--- config.mk ---
export PLATFORM = ihp-sg13g2
export DESIGN_NAME = id_ex_stage
export DESIGN_NICKNAME = d
export VERILOG_FILES = /design/src/rtl/id_ex_stage.sv
export SDC_FILE = /design/constraint.sdc
export NUM_CORES = 1
export LEC_CHECK = 0
export CORE_MARGIN = 20
export CORE_UTILIZATION = 60
export CTS_CLUSTER_SIZE = 8
export DETAILED_ROUTE_END_ITERATION = 8
export DONT_BUFFER_PORTS = 1
export PLACE_DENSITY_LB_ADDON = 0.15
export SETUP_SLACK_MARGIN = 0.5
export SYNTH_ARGS = -nofsm -noshare
export SYNTH_HDL_FRONTEND = slang
export SYNTH_SLANG_ARGS = --single-unit
--- constraint.sdc ---
create_clock -name clk -period 1.4 [get_ports clk]
set_input_delay 0.21 -clock clk [delete_from_list [all_inputs] [get_ports clk]]
set_output_delay 0.21 -clock clk [all_outputs]
set_load 0.01 [all_outputs]
--- src/rtl/id_ex_stage.sv ---
// ID/EX pipeline register with load-use hazard detection, branch-flush bubbles
// and a saturating counter of load-use stall cycles.
module id_ex_stage #(
   parameter int unsigned XLEN  = 32,
   parameter int unsigned RA_W  = 5,
   parameter int unsigned CNT_W = 16
) (
   input  logic             clk,
   input  logic             rst_n,
   input  logic             ValidD,
   input  logic             RegWriteD,
   input  logic [1:0]       ResultSrcD,
   input  logic             MemWriteD,
   input  logic             BranchD,
   input  logic             ALUSrcD,
   input  logic [1:0]       ALUOpD,
   input  logic [2:0]       funct3D,
   input  logic             funct7b5D,
   input  logic [XLEN-1:0]  RD1D,
   input  logic [XLEN-1:0]  RD2D,
   input  logic [XLEN-1:0]  ImmExtD,
   input  logic [XLEN-1:0]  PCD,
   input  logic [XLEN-1:0]  PCPlus4D,
   input  logic [RA_W-1:0]  Rs1D,
   input  logic [RA_W-1:0]  Rs2D,
   input  logic [RA_W-1:0]  RdD,
   input  logic             PCSrcE,
   output logic             ValidE,
   output logic             RegWriteE,
   output logic [1:0]       ResultSrcE,
   output logic             MemWriteE,
   output logic             BranchE,
   output logic             ALUSrcE,
   output logic [1:0]       ALUOpE,
   output logic [2:0]       funct3E,
   output logic             funct7b5E,
   output logic [XLEN-1:0]  RD1E,
   output logic [XLEN-1:0]  RD2E,
   output logic [XLEN-1:0]  ImmExtE,
   output logic [XLEN-1:0]  PCE,
   output logic [XLEN-1:0]  PCPlus4E,
   output logic [RA_W-1:0]  Rs1E,
   output logic [RA_W-1:0]  Rs2E,
   output logic [RA_W-1:0]  RdE,
   output logic             StallF,
   output logic             StallD,
   output logic [CNT_W-1:0] StallCount
);

   logic lw_stall;
   logic bubble;
   logic stall;

   always_comb begin
      lw_stall = ValidD & ValidE & (ResultSrcE == 2'b01) & (RdE != '0) &
                 ((Rs1D == RdE) | (Rs2D == RdE));
      // a taken branch squashes Decode, so holding it would be pointless
      stall    = lw_stall & ~PCSrcE;
      bubble   = PCSrcE | lw_stall;
   end

   assign StallF = stall;
   assign StallD = stall;

   always_ff @(posedge clk or negedge rst_n) begin
      if (!rst_n) begin
         ValidE     <= 1'b0;
         RegWriteE  <= 1'b0;
         ResultSrcE <= '0;
         MemWriteE  <= 1'b0;
         BranchE    <= 1'b0;
         ALUSrcE    <= 1'b0;
         ALUOpE     <= '0;
         funct3E    <= '0;
         funct7b5E  <= 1'b0;
         RD1E       <= '0;
         RD2E       <= '0;
         ImmExtE    <= '0;
         PCE        <= '0;
         PCPlus4E   <= '0;
         Rs1E       <= '0;
         Rs2E       <= '0;
         RdE        <= '0;
      end else if (bubble) begin
         ValidE     <= 1'b0;
         RegWriteE  <= 1'b0;
         ResultSrcE <= '0;
         MemWriteE  <= 1'b0;
         BranchE    <= 1'b0;
         ALUSrcE    <= 1'b0;
         ALUOpE     <= '0;
         funct3E    <= '0;
         funct7b5E  <= 1'b0;
         RD1E       <= '0;
         RD2E       <= '0;
         ImmExtE    <= '0;
         PCE        <= '0;
         PCPlus4E   <= '0;
         Rs1E       <= '0;
         Rs2E       <= '0;
         RdE        <= '0;
      end else begin
         // side-effecting controls are gated so an inert slot can never write
         ValidE     <= ValidD;
         RegWriteE  <= RegWriteD & ValidD;
         ResultSrcE <= ResultSrcD;
         MemWriteE  <= MemWriteD & ValidD;
         BranchE    <= BranchD & ValidD;
         ALUSrcE    <= ALUSrcD;
         ALUOpE     <= ALUOpD;
         funct3E    <= funct3D;
         funct7b5E  <= funct7b5D;
         RD1E       <= RD1D;
         RD2E       <= RD2D;
         ImmExtE    <= ImmExtD;
         PCE        <= PCD;
         PCPlus4E   <= PCPlus4D;
         Rs1E       <= Rs1D;
         Rs2E       <= Rs2D;
         RdE        <= RdD;
      end
   end

   always_ff @(posedge clk or negedge rst_n) begin
      if (!rst_n)
         StallCount <= '0;
      else if (stall && (StallCount != '1))
         StallCount <= StallCount + CNT_W'(1);
   end

endmodule
==> metrics.md, run 1 <==
| Metric | Value |
|---|---|
| Slew HR | around 88% |
| CP max-delay cell | nor4_1 |
| Mapped Area | roughly 14000 µm² |
| CP Max Fanout | 4 |
| RSZ-0062 raised after global routing | true |
| Clk_skew | just under 0.008 ns |
| Clock slew at reported path FFs | around 0.030 ns |
| FP Rows | 40 |
| Yosys top cell by area | dfrbpq_1 |
| Peak supply drop | roughly 8.4 mV |
| Data arrival, critical path | around 1.4 ns |
| CP Buf/Inv Count | 1 |
| Minimum clock period | approximately 1.6 ns |
| Commonest non-fill, non-tap cell in the layout | inv_1 |
| Chip Width | 195 µm |
| Total global routing overflow | 0 |
| Share of layout cells above drive strength 1 | 35.0% |
| Cells along the critical path | nor4_1 > nor2b_2 > or3_1 > buf_2 > nor2_2 |
| Failing checks | negative setup slack |
| Port bufs | 0 |
| Worst hold path depth | 2 |
| Critical path class | reg -> out |
| Initial antenna violation count | 0 |
| Outcome | finished, violations left |
| Pins over their fanout limit | 0 |
| CTS tree | done |
| Clock Tree Buf Depth | 3 |
| Vias in the first global route | between 5000 and 6000 |
| Critical Path Stages | 5 |
| Skew-Pair Late Insertion Delay | 0.30 ns |
| Worst path max stage delay | approximately 0.29 ns |
| Crit path launch | RdE[0] |
| Syn Nets | approximately 880 |
| Post-Synthesis Cells | 690 |
| Cell internal pwr | approximately 12 mW |
| Synth top area cells | dfrbpq_1 69%, nor2_2 7.6%, inv_1 7.3% |
| Vias after detailed routing | 6029 |
| Nets | about 1200 |
| H-tree depth | 2 |
| Post-Route WL | approximately 44 mm |
| PwrDens | just under 700 nW/µm² |
| Vias per cell | roughly 6.3 |
| Sink Count | just over 200 |
| Top cell type's share of synthesized area | 69.0% |
| GRT Overall Usage | roughly an eighth |
| Max-slew violations | 0 |
| Fin. Hold Viols | 0 |
| Sw Pwr | 2.29 mW |
| Worst Hold Launch | RD2D[4] |
| Crit path required time | about 1.2 ns |
| Pwr Total | 14.3 mW |
| First-pass GRT wire length | ~52 mm |
| Placement Setup Slack | approximately 0.06 ns |
| Number of synthesized register bits | a little over 200 |
| Synth Warn # | 1 |
| DR pass1 iterations | 5 |
| Worst Max-Slew Pin Slew | between 0.2 and 0.3 ns |
| Most frequent cells in the layout | 193 x inv_1, 188 x dfrbpq_1, 184 x nor2_2 |
| Ports | roughly 400 |
| Power share of the clock group | roughly 34% |
| # Max-Cap Violations | 0 |
| PnR worst setup slack | -0.181 ns |
| Initial core utilization | roughly 62% |
| Die area | approximately 38000 µm² |
| ANT cells | 0 |
| Startpoint Class | flip-flop |
| Highest clock rate | 632 MHz |
| CTS root buf | buf_8 |
| HP Class | in -> reg |
| Worst Setup End Kind | primary output |
| Largest net degree at the start of global routing | slightly above 200 |
| Worst reg-to-reg path cell count | 9 |
| Fin crit share | 113% |
| Sw Share | 16.0% |
| Netlist cell types | 26 |
| # DRC | 0 |
| Post-DR wirelength/cell | around 46 µm |
| CP top delay family | simple AND/OR/NAND/NOR gates |
| Register share of total power | 58.5% |
| Area growth, synth to finish | 45.5% |
| R2R Path Start | RdE[0] |
| Die Height | between 150 and 200 µm |
| Syn avg cell area | 21.0 µm² |
| Register area share after synthesis | 69.0% |
| # setup viols final | around 200 |
| Post-DP HPWL | around 24 mm |
| Core ar. | 23400 µm² |
| DR iter-0 viols | a little under 500 |
| ANT nets after route | 0 |
| Routability Congestion | between 0.6 and 0.7 |
| Hold slack | 0.0222 ns |
| Comb pwr share | 7.3% |
| CTS Buf Count | 31 |
| Leakage | between 400 and 500 nW |
| Tap Cells | 0 |
## repair_timing
action,4_1_cts,5_1_grt
pin swaps,28,23
endpoints found under the hold margin,140,23
hold buffers,140,23
endpoints found under the setup margin,206,207
setup buffers,24,23
gates resized for setup,112,94
## routing by layer
layer,GRT usage [%],routed length [µm],up-vias
Metal1,-,-,2688
Metal2,35.6,26300,3100
Metal3,16.6,16300,239
Metal4,0.417,1810,2
Metal5,0,2,-
## cell usage after synthesis (all sizes together)
cell,n
xor2,22
dfrbpq,204
a22oi,1
buf,29
nor3,6
nor4,13
or2,3
nor2,191
nor2b,2
and4,2
nand4,5
nand2,4
o21ai,5
and2,1
mux2,2
inv,193
or3,1
nand3,4
xnor2,1
and3,1
## path summary, 6_finish.rpt
path                                 end  slack (ns)
setup / recovery                  StallF       -0.18
hold / removal                   RD2E[4]        0.02
setup reg to reg               ALUOpE[1]       -0.16
hold reg to reg            StallCount[5]        0.31
max in group asynchronous       RD2E[15]        1.21
min in group asynchronous   PCPlus4E[25]        0.03
## cell type report
cell class | count | area [µm²]
Fill cell | 450 | 2370
Multi-Input combinational cell | 264 | 3080
Clock inverter | 1 | 10.9
Sequential cell | 204 | 10000
Inverter | 193 | 1050
Timing Repair Buffer | 269 | 5510
Clock buffer | 33 | 1390
## stage by stage
step           TNS (ns)  cells  cell area (µm²)  util, %
2_1_floorplan         0    690            15000        -
3_3_place_gp          0    720            14600     62.2
3_5_place_dp          0    720            14600     62.2
4_1_cts               0    918            19500     83.1
5_1_grt          -25.15    964            21100     89.9
6_report         -19.94    964            21100     89.9
## logic make-up after synthesis
group                     share of synthesized area [%]
AOI/OAI and AO/OA                                 0.388
xor gates and xnor gates                           2.31
buffers and inverters                              12.9
DFF                                                69.0
muxes                                             0.251
and+or+nand+nor                                    15.1
## state kept, by name, summed over array words and instances, names as in the netlist, 3 cells and up
register,flops
ImmExtE,32
PCE,32
PCPlus4E,32
RD1E,32
RD2E,32
RdE,5
Rs1E,5
Rs2E,5
StallCount,16
funct3E,3
## power groups by stage
stage | registers [mW] | clock network (mW) | logic (mW)
after floorplan | 8.32 | 0 | 0.355
after global placement | 8.39 | 0 | 0.327
after detailed placement | 8.39 | 0 | 0.345
after CTS | 8.34 | 4.78 | 0.748
after global routing | 8.36 | 5.07 | 1.08
final | 8.34 | 4.88 | 1.04
No activity file was read; power rests on OpenSTA's default activity.
==> run 2: changes to the inputs <==
Settings changed: CORE_ASPECT_RATIO set to 0.6, GPL_ROUTABILITY_DRIVEN set to 0.
==> run 2 against run 1 <==
The run now ends clean; combinational power down 35%; hold slack worse by 0.0094 ns; die area up 1.1%; global-route usage down 1.7 points; maximum frequency up 14%; register-to-register slack better by 0.18 ns; sequential cell count unchanged; count of clock-buffer cells in the layout unchanged; critical path type is now reg -> reg; largest cell class unchanged; highest routed layer is now Metal4.
==> metrics.md, run 2 (synthesis results as in run 1) <==
| Metric | Value |
|---|---|
| CTS Buf Count | 31 |
| Area growth, synth to finish | 28.2% |
| Placement Setup Slack | roughly 0.028 ns |
| Worst Max-Slew Pin Slew | 0.280 ns |
| Vias after detailed routing | roughly 5200 |
| Fin. Hold Viols | 0 |
| DR pass1 iterations | 4 |
| Vias per cell | between 5 and 6 |
| Nets | approximately 1100 |
| Chip Width | around 240 µm |
| Core ar. | around 23000 µm² |
| Finished Layout Cells | between 800 and 900 |
| RSZ-0062 raised after global routing | true |
| Startpoint Class | flip-flop |
| # placed instances | a little over 700 |
| Sink Count | 204 |
| Fin crit share | just under 100% |
| First-pass GRT wire length | between 40 and 50 mm |
| Power share of the clock group | approximately a third |
| Die area | 38600 µm² |
| Clock slew at reported path FFs | approximately 0.030 ns |
| H-tree depth | 2 |
| Sw Pwr | about 2.1 mW |
| Crit path required time | approximately 1.6 ns |
| Share of layout cells above drive strength 1 | between 30% and 40% |
| CTS root buf | buf_8 |
| Hold slack | between 0.01 and 0.015 ns |
| Ports | about 400 |
| Initial antenna violation count | 0 |
| Max-slew violations | 0 |
| Skew-Pair Late Insertion Delay | 0.29 ns |
| Vias in the first global route | between 5000 and 6000 |
| Commonest non-fill, non-tap cell in the layout | inv_1 |
| Post-DP HPWL | ~25 mm |
| ANT cells | 0 |
| Register area | between 10000 and 15000 µm² |
| HP Class | in -> reg |
| Pins over their fanout limit | 0 |
| Worst Setup End Kind | flip-flop |
| # DRC | 0 |
| Area of the multi-input gates | slightly above 3000 µm² |
| Peak supply drop | 14.3 mV |
| CP Max Fanout | 8 |
| Critical path class | reg -> reg |
| DR iter-0 viols | between 300 and 400 |
| ANT nets after route | 0 |
| Sw Share | between 10% and 20% |
| Fin util | between 70% and 80% |
| Port bufs | 0 |
| PnR worst setup slack | 0.0156 ns |
| Clk_skew | between 0.006 and 0.007 ns |
| Post-DR wirelength/cell | 41.7 µm |
| Die Height | roughly 160 µm |
| Tap Cells | 0 |
| Clock Tree Buf Depth | 3 |
| Total global routing overflow | 0 |
| Post-Route WL | 36.5 mm |
| Slew HR | 88.8% |
| Fillers | approximately 770 |
| # Max-Cap Violations | 0 |
| PwrDens | between 700 and 800 nW/µm² |
| # setup viols final | 0 |
| Minimum clock period | roughly 1.4 ns |
| Leakage | a little over 500 nW |
| FP Rows | 31 |
| Most frequent cells in the layout | 193 x inv_1, 188 x dfrbpq_1, 166 x nor2_2 |
| Register share of total power | 60.3% |
| Data arrival, critical path | about 1.6 ns |
| Pwr Total | between 10 and 15 mW |
| GRT Overall Usage | 10.9% |
| Comb pwr share | 4.9% |
| Cell internal pwr | 11.7 mW |
| Outcome | completed |
| Highest clock rate | roughly 720 MHz |
| CTS tree | done |
| Largest net degree at the start of global routing | 205 |
| Initial core utilization | between 60% and 70% |
## run 2: cell count changes in the layout (fill, tap and decap cells not counted), sizes merged
cell / delta
dlygate4sd3: -57
buf: -31
## run 2: stage by stage
| stage | instance area (µm²) | setup TNS (ns) |
|---|---|---|
| 2_1_floorplan | 15000 | 0 |
| 3_3_place_gp | 14600 | 0 |
| 3_5_place_dp | 14600 | 0 |
| 4_1_cts | 17400 | 0 |
| 5_1_grt | 18600 | -0.259 |
| 6_report | 18600 | 0 |
## run 2: routing by layer
metal	wire (µm)	GRT usage [%]	vias to the layer above	share of wire (%)
Metal1	-	-	2501	-
Metal2	21600	29.3	2606	59
Metal3	14100	15.8	119	39
Metal4	816	0.0795	0	2.2
Metal5	0	0	-	0
## run 2: layout make-up
type	count	share of cell area [%]
Sequential cell	204	54.0
Timing Repair Buffer	181	16.6
Multi-Input combinational cell	264	16.3
Clock buffer	33	7.48
Inverter	193	5.66
Clock inverter	1	0.0586
## run 2: path summary, 6_finish.rpt
path / to / cells after the start / slack [ns] / start
worst max-delay path: RD1E[19] / 10 / 0.02 / RdE[3]
worst min-delay path: RD2E[2] / 2 / 0.01 / RD2D[2]
worst max register to register: RD1E[19] / 10 / 0.02 / RdE[3]
worst min register to register: StallCount[11] / 1 / 0.33 / StallCount[11]
max in group asynchronous: RD2E[10] / 0 / 1.13 / rst_n
min in group asynchronous: PCPlus4E[18] / 0 / 0.03 / rst_n
## run 2: repair_timing
action,in CTS,in global routing
resized for setup,72,28
pin swaps,10,23
setup buffers,9,10
endpoints found under the setup margin,206,207
hold buffers,50,56
hold endpoints to repair,50,56
## run 2: worst max-delay path, stage by stage, from the launching register on
cell	delay, ns
dfrbpq_2	0.22
xor2_1	0.19
nor3_2	0.07
a22oi_1	0.12
buf_2	0.12
o21ai_1	0.10
buf_8	0.12
buf_16	0.09
buf_16	0.08
buf_16	0.07
nor2_2	0.06
## run 2: power groups by stage
| stage | Clock, mW | Combinational (mW) | Sequential [mW] |
|---|---|---|---|
| floorplan | 0 | 0.355 | 8.32 |
| global placement | 0 | 0.328 | 8.39 |
| detailed placement | 0 | 0.345 | 8.39 |
| CTS | 4.78 | 0.506 | 8.34 |
| global route | 5.03 | 0.714 | 8.35 |
| finish | 4.83 | 0.671 | 8.33 |
==> run 3: changes to the inputs <==
Settings changed: CORE_MARGIN 20 to unset.
==> run 3 against run 2 <==
The flow now finishes with violations (negative setup slack); clock power grew 1%; global-route usage grew 1.3 points; setup slack lost 0.098 ns; critical path depth grew 1; sequential power is essentially flat; maximum frequency shrank 6.6%; cell count grew 4.2%; core utilization grew 7.4 points; power grew 2.3%; critical path type unchanged; first-iteration DRC count grew 53%.
==> metrics.md, run 3 (synthesis results as in run 1) <==
| Metric | Value |
|---|---|
| Outcome | finished, violations left |
| Failing checks | negative setup slack |
| Fin crit share | 106% |
| H-tree depth | 2 |
| Highest clock rate | about 670 MHz |
| Sink Count | a little over 200 |
| Final instance area | 20300 µm² |
| Share of layout cells above drive strength 1 | 36.9% |
| Startpoint Class | flip-flop |
| Reg2reg end | BranchE |
| Vias in the first global route | about 5200 |
| Worst hold path depth | 2 |
| HP Class | in -> reg |
| Vias after detailed routing | about 5500 |
| Worst Max-Slew Pin Slew | roughly 0.24 ns |
| FP Rows | 31 |
| PnR worst setup slack | -0.0819 ns |
| Die area | 36600 µm² |
| DR pass1 iterations | 5 |
| Minimum clock period | ~1.5 ns |
| Register area | between 10000 and 15000 µm² |
| Critical path class | reg -> reg |
| Fillers | 538 |
| Initial core utilization | between 60% and 70% |
| Post-Route WL | around 40 mm |
| First-pass GRT wire length | 49.1 mm |
| Slew HR | 90.5% |
| Skew-Pair Late Insertion Delay | approximately 0.3 ns |
| RSZ-0062 raised after global routing | true |
| CTS root buf | buf_8 |
| Crit path launch | RdE[3] |
| Worst reg-to-reg path cell count | 11 |
| CP endpoint | BranchE |
| Clock Tree Buf Depth | 3 |
| Total global routing overflow | 0 |
| Port bufs | 0 |
| Peak supply drop | roughly 31 mV |
| CTS Buf Count | 31 |
| Fin. Hold Viols | 0 |
| Post-DP HPWL | roughly 24 mm |
| DR iter-0 viols | about 510 |
| Pins over their fanout limit | 0 |
| Clock slew at reported path FFs | ~0.030 ns |
| Commonest non-fill, non-tap cell in the layout | inv_1 |
| Post-DR wirelength/cell | approximately 44 µm |
| # setup viols final | 13 |
| # Max-Cap Violations | 0 |
| Nets | roughly 1100 |
| GRT Overall Usage | 12.2% |
| # DRC | 0 |
| Core ar. | between 20000 and 25000 µm² |
| Chip Width | between 200 and 250 µm |
| CP Max Fanout | 4 |
| Largest net degree at the start of global routing | roughly 210 |
| Initial antenna violation count | 0 |
| R2R Path Start | RdE[3] |
| CTS tree | done |
| Tap Cells | 0 |
| Ports | 397 |
| Max-slew violations | 0 |
| Crit path required time | roughly 1.6 ns |
| Most frequent cells in the layout | 192 x inv_1, 187 x dfrbpq_1, 187 x nor2_2 |
| Area of the multi-input gates | between 3000 and 4000 µm² |
| ANT cells | 0 |
| Clk_skew | 0.0117 ns |
| ANT nets after route | 0 |
| Data arrival, critical path | between 1.5 and 2 ns |
| Leakage | roughly 460 nW |
| Area growth, synth to finish | 40.2% |
| Finished Layout Cells | 913 |
| Worst reg2reg setup slack | -0.08 ns |
| # placed instances | 718 |
| Worst Setup End Kind | flip-flop |
| Die Height | around 160 µm |
| PwrDens | 697 nW/µm² |
| DP Area | approximately 15000 µm² |
| Vias per cell | about 6.1 |
==> run 3: cell types whose count changed in the layout (fill, tap and decap cells not counted), moves of 6 or more <==
cell,delta
nor2_1,-21
buf_16,+35
nor2_2,+21
dlygate4sd3_1,+19
buf_8,-6
==> run 3: final cells by class <==
cell class                      count  area share, %
Inverter                          193           5.18
Clock buffer                       33           6.84
Timing Repair Buffer              218           23.2
Sequential cell                   204           49.4
Clock inverter                      1         0.0536
Multi-Input combinational cell    264           15.3
==> run 3: worst max-delay path: stages (launching register included) <==
cell and delay (ns):
dfrbpq_2 0.21, xor2_1 0.13, nor3_2 0.11, a22oi_1 0.13, buf_2 0.12, buf_2 0.09
buf_8 0.08, buf_1 0.07, buf_1 0.07, o21ai_1 0.13, buf_2 0.17, nor2_2 0.06
==> run 3: worst min path at each step <==
stage          slack, ns       endpoint     startpoint
2_1_floorplan       0.27  StallCount[1]  StallCount[1]
3_3_place_gp        0.30        Rs1E[4]        Rs1D[4]
3_5_place_dp        0.30        Rs2E[1]        Rs2D[1]
4_1_cts          0.00007        RD1E[4]        RD1D[4]
5_1_grt           -0.003         PCE[0]         PCD[0]
6_report           0.008   PCPlus4E[15]   PCPlus4D[15]
==> run 3: layer usage <==
| layer | part of all wire (%) | wire length (µm) | vias up | track usage [%] |
|---|---|---|---|---|
| Metal2 | 59 | 23400 | 2781 | 33.1 |
| Metal4 | 3.2 | 1290 | 8 | 0 |
| Metal5 | 0.15 | 60 | - | 0 |
| Metal3 | 38 | 15000 | 179 | 17.5 |
| Metal1 | - | - | 2573 | - |
==> run 3: repair_timing <==
| action | in CTS | in global routing |
|---|---|---|
| hold buffers | 69 | 56 |
| endpoints found under the setup margin | 206 | 208 |
| pin swaps | 22 | 26 |
| setup buffers | 24 | 12 |
| gates resized for setup | 128 | 65 |
| hold endpoints to repair | 69 | 56 |
==> run 3: through the flow <==
step / hold WS (ns) / power [mW] / util, % / TNS [ns] / setup WS, ns
6_report: 0.00757 / 14.2 / 86.5 / -0.432 / -0.0819
3_3_place_gp: 0.296 / 8.72 / 62.2 / 0 / 0.0859
5_1_grt: -0.00308 / 14.4 / 86.5 / -3.06 / -0.117
4_1_cts: 0.0000741 / 13.8 / 79.7 / 0 / 0.0587
3_5_place_dp: 0.297 / 8.73 / 62.2 / 0 / 0.0905
2_1_floorplan: 0.275 / 8.67 / - / 0 / 0.274
==> run 3: power by group <==
part / total (mW) / switching [mW] / internal [mW]
clock: 4.89 / 1.73 / 3.16
sequential: 8.33 / 0.182 / 8.15
combinational: 0.930 / 0.342 / 0.588
total: 14.2 / 2.25 / 11.9
